`config.mk`:
```
export PLATFORM = asap7
export DESIGN_NAME = md_unit_flat
export DESIGN_NICKNAME = d
export VERILOG_FILES = /design/src/rtl/md_pkg.sv /design/src/rtl/md_if.sv /design/src/rtl/md_divider.sv /design/src/rtl/md_unit.sv /design/src/flat_wrapper.sv
export SDC_FILE = /design/constraint.sdc
export NUM_CORES = 2
export LEC_CHECK = 0
export BUFFER_PORTS_ARGS = -buffer_cell BUFx2_ASAP7_75t_R
export CAP_MARGIN = 25
export CORE_UTILIZATION = 48
export CORNER = WC
export DETAILED_ROUTE_END_ITERATION = 10
export PLACE_DENSITY = 0.63
export SYNTH_ARGS = -nofsm -noshare
export SYNTH_HDL_FRONTEND = slang
export SYNTH_SLANG_ARGS = --single-unit
```
`constraint.sdc`:
```
# times in ps, capacitances in fF
create_clock -name clk -period 2150 [get_ports clk]
set_clock_uncertainty 15 [all_clocks]
set_input_delay 215 -clock clk [delete_from_list [all_inputs] [get_ports clk]]
set_output_delay 215 -clock clk [all_outputs]
set_load 2 [all_outputs]
```
`src/rtl/md_pkg.sv`:
```
// md_pkg: shared types and constants for the multiply/divide unit.
//   md_func_t  - MDFunc encoding driven by the EX control fields.
//                Encodings 101..111 are reserved and behave as NOP.
//   md_state_t - md_unit sequencer states.
//   mag32()    - absolute value of a 32-bit operand when signed.
//   is_md_op() - 1 for encodings that do work (NOP/reserved give 0).
package md_pkg;

  typedef enum logic [2:0] {
    MD_NOP  = 3'b000,
    MD_MUL  = 3'b001,
    MD_DIV  = 3'b010,
    MD_MTHI = 3'b011,
    MD_MTLO = 3'b100
  } md_func_t;

  typedef enum logic [1:0] {
    IDLE,
    MUL,
    DIV,
    FIX
  } md_state_t;

  localparam int MD_DIV_STEPS = 32;
  localparam int MD_MUL_CNT_W = 4;  // holds MUL_LAT up to 15
  localparam int MD_DIV_CNT_W = 6;  // holds MD_DIV_STEPS

  function automatic logic [31:0] mag32(input logic [31:0] x, input logic is_signed);
    return (is_signed && x[31]) ? -x : x;
  endfunction

  function automatic logic is_md_op(input logic [2:0] f);
    return (f == MD_MUL) || (f == MD_DIV) || (f == MD_MTHI) || (f == MD_MTLO);
  endfunction

endpackage

```
`src/rtl/md_if.sv`:
```
// md_if: EX-stage <-> multiply/divide unit signal bundle.
//   EX side (master) drives: md_start, md_func, md_sign, md_a, md_b, rd_hi, rd_lo.
//   MD side (slave) drives : hi, lo, busy, md_stall.
interface md_if;
  logic        md_start;
  logic [2:0]  md_func;
  logic        md_sign;
  logic [31:0] md_a;
  logic [31:0] md_b;
  logic        rd_hi;
  logic        rd_lo;
  logic [31:0] hi;
  logic [31:0] lo;
  logic        busy;
  logic        md_stall;

  modport master (
    output md_start, md_func, md_sign, md_a, md_b, rd_hi, rd_lo,
    input  hi, lo, busy, md_stall
  );

  modport slave (
    input  md_start, md_func, md_sign, md_a, md_b, rd_hi, rd_lo,
    output hi, lo, busy, md_stall
  );
endinterface

```
`src/rtl/md_divider.sv`:
```
// md_divider: 32-step restoring unsigned divider core.
//   start_i      - load operands; the first step happens on the following edge.
//   dividend_i   - unsigned dividend, sampled with start_i.
//   divisor_i    - unsigned divisor, sampled with start_i.
//   done_o       - high during the cycle whose closing edge performs step 32.
//   quotient_o   - quotient, final in the cycle after done_o.
//   remainder_o  - remainder, final in the cycle after done_o.
// A zero divisor yields quotient 0xFFFFFFFF and remainder = dividend.
module md_divider
  import md_pkg::*;
(
  input  logic        clk,
  input  logic        rst_n,
  input  logic        start_i,
  input  logic [31:0] dividend_i,
  input  logic [31:0] divisor_i,
  output logic        done_o,
  output logic [31:0] quotient_o,
  output logic [31:0] remainder_o
);

  logic [31:0]             rem_q, rem_d;
  logic [31:0]             quo_q, quo_d;  // dividend bits shift out, quotient bits shift in
  logic [31:0]             dvs_q, dvs_d;
  logic [MD_DIV_CNT_W-1:0] cnt_q, cnt_d;
  logic [32:0]             shifted;

  // NOTE: every variable gets its default first so no path leaves it unassigned,
  // which would otherwise infer a latch.
  always_comb begin
    rem_d   = rem_q;
    quo_d   = quo_q;
    dvs_d   = dvs_q;
    cnt_d   = cnt_q;
    shifted = {rem_q, quo_q[31]};
    if (start_i) begin
      rem_d = '0;
      quo_d = dividend_i;
      dvs_d = divisor_i;
      cnt_d = MD_DIV_CNT_W'(MD_DIV_STEPS);
    end else if (cnt_q != '0) begin
      // Restoring step: keep the trial difference only when it does not go negative.
      if (shifted >= {1'b0, dvs_q}) begin
        rem_d = 32'(shifted - {1'b0, dvs_q});
        quo_d = {quo_q[30:0], 1'b1};
      end else begin
        rem_d = shifted[31:0];
        quo_d = {quo_q[30:0], 1'b0};
      end
      cnt_d = cnt_q - MD_DIV_CNT_W'(1);
    end
  end

  // NOTE: sequential state uses non-blocking assignments so every register
  // samples the pre-edge values regardless of statement order.
  always_ff @(posedge clk or negedge rst_n) begin
    if (!rst_n) begin
      rem_q <= '0;
      quo_q <= '0;
      dvs_q <= '0;
      cnt_q <= '0;
    end else begin
      rem_q <= rem_d;
      quo_q <= quo_d;
      dvs_q <= dvs_d;
      cnt_q <= cnt_d;
    end
  end

  assign done_o      = (cnt_q == MD_DIV_CNT_W'(1));
  assign quotient_o  = quo_q;
  assign remainder_o = rem_q;

endmodule

```
`src/rtl/md_unit.sv`:
```
// md_unit: EX-stage multiply/divide responder owning HI/LO.
//   clk, rst_n - pipeline clock, asynchronous active-low reset.
//   bus        - md_if slave: request fields in; hi, lo, busy, md_stall out.
// MUL latches the 64-bit product at issue and exposes it after MUL_LAT busy
// cycles. DIV runs the unsigned core on operand magnitudes for 32 cycles, then
// a FIX cycle restores signs (or applies the divide-by-zero result).
module md_unit
  import md_pkg::*;
#(
  parameter int unsigned MUL_LAT = 5
) (
  input  logic clk,
  input  logic rst_n,
  md_if.slave  bus
);

  md_state_t               state_q, state_d;
  logic [31:0]             hi_q, hi_d, lo_q, lo_d;
  logic [MD_MUL_CNT_W-1:0] cnt_q, cnt_d;
  logic [63:0]             prod_q, prod_d;
  logic                    q_neg_q, q_neg_d, r_neg_q, r_neg_d;
  logic                    div0_q, div0_d;
  logic [31:0]             a_raw_q, a_raw_d;

  logic        div_start, div_done, busy;
  logic [31:0] div_quo, div_rem;
  logic [63:0] a_ext, b_ext;

  // Sign-extending only in signed mode makes the low 64 bits of one
  // multiplier correct for both MULT and MULTU.
  assign a_ext = {{32{bus.md_sign & bus.md_a[31]}}, bus.md_a};
  assign b_ext = {{32{bus.md_sign & bus.md_b[31]}}, bus.md_b};

  md_divider u_div (
    .clk         (clk),
    .rst_n       (rst_n),
    .start_i     (div_start),
    .dividend_i  (mag32(bus.md_a, bus.md_sign)),
    .divisor_i   (mag32(bus.md_b, bus.md_sign)),
    .done_o      (div_done),
    .quotient_o  (div_quo),
    .remainder_o (div_rem)
  );

  always_comb begin
    state_d   = state_q;
    hi_d      = hi_q;
    lo_d      = lo_q;
    cnt_d     = cnt_q;
    prod_d    = prod_q;
    q_neg_d   = q_neg_q;
    r_neg_d   = r_neg_q;
    div0_d    = div0_q;
    a_raw_d   = a_raw_q;
    div_start = 1'b0;
    unique case (state_q)
      IDLE: begin
        if (bus.md_start) begin
          case (bus.md_func)
            MD_MTHI: hi_d = bus.md_a;
            MD_MTLO: lo_d = bus.md_a;
            MD_MUL: begin
              prod_d  = a_ext * b_ext;
              cnt_d   = MD_MUL_CNT_W'(MUL_LAT);
              state_d = MUL;
            end
            MD_DIV: begin
              div_start = 1'b1;
              q_neg_d   = bus.md_sign & (bus.md_a[31] ^ bus.md_b[31]);
              r_neg_d   = bus.md_sign & bus.md_a[31];
              div0_d    = (bus.md_b == '0);
              a_raw_d   = bus.md_a;
              state_d   = DIV;
            end
            default: ;  // NOP and reserved encodings
          endcase
        end
      end
      MUL: begin
        cnt_d = cnt_q - MD_MUL_CNT_W'(1);
        if (cnt_q == MD_MUL_CNT_W'(1)) begin
          {hi_d, lo_d} = prod_q;
          state_d      = IDLE;
        end
      end
      DIV: begin
        if (div_done) state_d = FIX;
      end
      FIX: begin
        // Divide by zero reports the raw dividend, so the sign fixup is skipped.
        if (div0_q) begin
          lo_d = 32'hFFFF_FFFF;
          hi_d = a_raw_q;
        end else begin
          lo_d = q_neg_q ? -div_quo : div_quo;
          hi_d = r_neg_q ? -div_rem : div_rem;
        end
        state_d = IDLE;
      end
      default: state_d = IDLE;
    endcase
  end

  always_ff @(posedge clk or negedge rst_n) begin
    if (!rst_n) begin
      state_q <= IDLE;
      hi_q    <= '0;
      lo_q    <= '0;
      cnt_q   <= '0;
      prod_q  <= '0;
      q_neg_q <= 1'b0;
      r_neg_q <= 1'b0;
      div0_q  <= 1'b0;
      a_raw_q <= '0;
    end else begin
      state_q <= state_d;
      hi_q    <= hi_d;
      lo_q    <= lo_d;
      cnt_q   <= cnt_d;
      prod_q  <= prod_d;
      q_neg_q <= q_neg_d;
      r_neg_q <= r_neg_d;
      div0_q  <= div0_d;
      a_raw_q <= a_raw_d;
    end
  end

  assign busy         = (state_q != IDLE);
  assign bus.busy     = busy;
  assign bus.hi       = hi_q;
  assign bus.lo       = lo_q;
  assign bus.md_stall = busy && ((bus.md_start && is_md_op(bus.md_func)) || bus.rd_hi || bus.rd_lo);

endmodule

```
`src/flat_wrapper.sv`:
```
// flat-port wrapper written by rule: the top's interface ports become plain ports
module md_unit_flat import md_pkg::*;
#(
  parameter int unsigned MUL_LAT = 5
)
  (clk, rst_n, bus_md_start, bus_md_func, bus_md_sign, bus_md_a, bus_md_b, bus_rd_hi, bus_rd_lo, bus_hi, bus_lo, bus_busy, bus_md_stall);
  md_if bus_i ();
  input  logic clk;
  input  logic rst_n;
  input wire logic [$bits(bus_i.md_start)-1:0] bus_md_start;
  input wire logic [$bits(bus_i.md_func)-1:0] bus_md_func;
  input wire logic [$bits(bus_i.md_sign)-1:0] bus_md_sign;
  input wire logic [$bits(bus_i.md_a)-1:0] bus_md_a;
  input wire logic [$bits(bus_i.md_b)-1:0] bus_md_b;
  input wire logic [$bits(bus_i.rd_hi)-1:0] bus_rd_hi;
  input wire logic [$bits(bus_i.rd_lo)-1:0] bus_rd_lo;
  output wire logic [$bits(bus_i.hi)-1:0] bus_hi;
  output wire logic [$bits(bus_i.lo)-1:0] bus_lo;
  output wire logic [$bits(bus_i.busy)-1:0] bus_busy;
  output wire logic [$bits(bus_i.md_stall)-1:0] bus_md_stall;
  assign bus_i.md_start = bus_md_start;
  assign bus_i.md_func = bus_md_func;
  assign bus_i.md_sign = bus_md_sign;
  assign bus_i.md_a = bus_md_a;
  assign bus_i.md_b = bus_md_b;
  assign bus_i.rd_hi = bus_rd_hi;
  assign bus_i.rd_lo = bus_rd_lo;
  assign bus_hi = bus_i.hi;
  assign bus_lo = bus_i.lo;
  assign bus_busy = bus_i.busy;
  assign bus_md_stall = bus_i.md_stall;
  md_unit #(.MUL_LAT(MUL_LAT)) u_core (.clk(clk), .rst_n(rst_n), .bus(bus_i));
endmodule
```
==> results.py <==
metrics = {
    "floorplan": {
        "dieArea_mm2": 0.00188,
        "coreArea_mm2": 0.00169,
        "fp.dieW_um": 43.3,
        "start_util_pct": 48.4,
        "io-pin-count": 139,
        "fp-row-count": 152,
        "die_h_um": 43.3,
    },
    "sta": {
        "slew_viol_final": 0,
        "fmax_mhz": 536,
        "tightestPinTransition_ps": 288,
        "setup_viol": 0,
        "rsz0062_at_grt": "no",
        "fin_setup_tns_ps": 0,
        "fin_crit_sh_pct": 86.7,
        "hold_violations": 0,
        "maxSlewHeadroom_pct": 9.97,
        "min_period_ps": 1865,
    },
    "finish": {
        "fillers": 9159,
        "nNetsFinal": 8604,
        "drive_gt1_share_pct": 34.4,
        "antenna_cells": 0,
        "fin_area_um2": 838,
        "area_growth_pct": 2.26,
    },
    "clock_network": {
        "cts_tree": "done",
        "clk_pin_slew_worst_paths_ps": 26,
        "cts_sinks": 271,
        "h-tree-depth": 1,
        "hold_buffers": 0,
        "cts-root-buf": "BUFx8",
        "clk_latency_ps": 123,
        "cts_resized": 0,
        "clockBufferDepth": 3,
        "cts_post_setup_buffers_inserted": 0,
        "cts-buffers-inserted": 15,
    },
    "routing": {
        "wl_m3_um": 11400,
        "vias": 59000,
        "drc": 0,
        "wl_um": 22600,
        "highest_layer": "M7",
        "routed_via_density": 7.48,
        "ant_nets": 0,
        "first_pass_iters": 5,
        "drt_iter0_drc": 1660,
        "m4_wirelength_um": 3180,
        "wl_per_cell_um": 2.86,
        "wl_m2_um": 7210,
    },
    "placement": {
        "dp_hpwl_um": 18400,
        "gp_congestion": 0.647,
        "placed_cell_area_um2": 832,
        "io_buffers": 138,
    },
    "yosys": {
        "synth-compound-area-share_pct": 11.5,
        "ys_top_cells_by_area": "FAx1, DFFASRHQNx1, AND2x2, INVx1, XNOR2x2",
        "netlist_instances": 7382,
        "syn-cell-area_um2": 819,
        "synth-xor-area-share_pct": 11.6,
        "avgSynthCellArea_um2": 0.111,
        "ys.flop_type": "DFFASRHQNx1",
        "synth_cell_types": 41,
        "synth-seq-area-share_pct": 12.5,
        "yosys_warnings": 1,
        "synth_top_area_share_pct": 25.6,
        "yosys.area_share.simple_pct": 21.7,
        "synth_comb_area_leader": "adder cells",
        "synth-seq-cells": 271,
        "post-synth-top-count-cell": "INVx1",
        "async_flop_share_pct": 100,
        "yosys.area.top_type": "FAx1",
        "synth_commonest_cells": "INVx1, AND2x2, FAx1, XNOR2x2, BUFx2",
        "synthAdderAreaFrac_pct": 28.0,
    },
    "worst_setup_path": {
        "required_ps": 2224,
        "start_kind": "input port",
        "cp_max_fo": 38,
        "critPathKind": "input port to flip-flop",
        "reg2reg_depth": 18,
        "arrival_ps": 1939,
        "cp-end-kind": "flip-flop",
    },
    "hold_path": {
        "hp-class": "flip-flop to flip-flop",
        "holdPathStages": 1,
    },
    "grt": {
        "grt_pass1_wl_um": 33400,
        "grt-ovfl-total": 0,
        "grt_pass1_vias": 54700,
        "grt_max_degree": 70,
        "track_usage_pct": 14.6,
    },
    "run": {
        "drv_cap": 0,
    },
    "run_status": {
        "status": "complete, no violations",
    },
}
==> metal layers <==
metal	up-vias	GRT usage (%)
M7	-	0.204
M6	6	0
M5	17	2.91
M4	361	3.91
M3	4527	30.7
M2	34800	33.6
M1	19300	-
==> flip-flops by register name (all words and copies together), names as in the netlist, 2 cells and up <==
name                      cells
u_core.bus.hi                32
u_core.cnt_q                  4
u_core.u_div.remainder_o     32
u_core.u_div.cnt_q            6
u_core.bus.lo                32
u_core.prod_q                64
u_core.u_div.dvs_q           32
u_core.u_div.quotient_o      32
u_core.a_raw_q               32
u_core.state_q                2
==> path summary, 6_finish.rpt <==
kind,startpoint,endpoint,slack [ps]
min,u_core.bus.hi[8],u_core.bus.hi[8],68
max,bus_md_sign,u_core.prod_q[63],285
min in group asynchronous,rst_n,u_core.bus.hi[26],86
min reg2reg,u_core.bus.hi[8],u_core.bus.hi[8],68
max reg2reg,u_core.u_div.remainder_o[0],u_core.u_div.remainder_o[8],974
max in group asynchronous,rst_n,u_core.prod_q[16],1523
==> worst max-delay path: stages <==
cell,delay [ps]
BUFx3,59
BUFx6f,85
AND3x1,67
INVx1,27
FAx1,93
INVx1,48
FAx1,173
FAx1,106
INVx1,38
FAx1,112
FAx1,127
FAx1,123
FAx1,118
FAx1,53
XNOR2x2,67
XNOR2x2,44
XNOR2x2,53
XNOR2x2,45
XNOR2x2,53
XNOR2x2,42
XNOR2x2,45
XNOR2x2,53
XNOR2x2,43
AO21x1,26
==> stage by stage <==
step	std cells	worst slack, ps	util, %	hold WS, ps
2_1_floorplan	7652	216	-	63.6
3_3_place_gp	7869	167	49.1	68.6
3_5_place_dp	7869	164	49.1	69.1
4_1_cts	7894	293	49.5	68.8
5_1_grt	7894	232	49.5	70.2
6_report	7894	285	49.5	68.1
==> logic make-up after synthesis <==
group	count (synthesis)
flip-flops	271
adder cells (fa/ha/maj)	1178
AO/OA/AOI/OAI	879
XOR/XNOR	594
AND/OR/NAND/NOR	2013
other	1
buffers and inverters	2446
==> cell usage in the layout (no fill, tap or decap), types with 16 or more instances in the layout <==
cell / instances
OA21x2: 255
NOR2x1: 196
DFFASRHQNx1: 271
BUFx5: 22
MAJx2: 152
AOI22x1: 38
AOI21x1: 50
AND3x1: 107
AO22x1: 16
OAI21x1: 72
BUFx3: 23
FAx1: 1026
AND4x1: 36
TIEHIx1: 271
OR4x1: 24
INVx1: 2011
AND2x2: 1068
AO32x1: 16
NAND2x1: 378
OR2x2: 79
OR3x1: 104
BUFx2: 217
XNOR2x2: 441
OA211x2: 114
XOR2x2: 151
AO21x1: 278
==> area by class of cell <==
class / count / area (um2) / area share [%]
multi-input combinational: 4664 / 597 / 71.2
sequential: 271 / 103 / 12.3
inverter: 2013 / 88.1 / 10.5
timing repair buffer: 269 / 21.5 / 2.57
tie: 271 / 11.9 / 1.42
tap: 381 / 11.1 / 1.33
clock buffer: 19 / 5.00 / 0.597
clock inverter: 6 / 0.569 / 0.0679
Power is left out: the tool's default activity adds up to more than one toggle a clock period on the data nets, which glitch-free logic cannot reach.
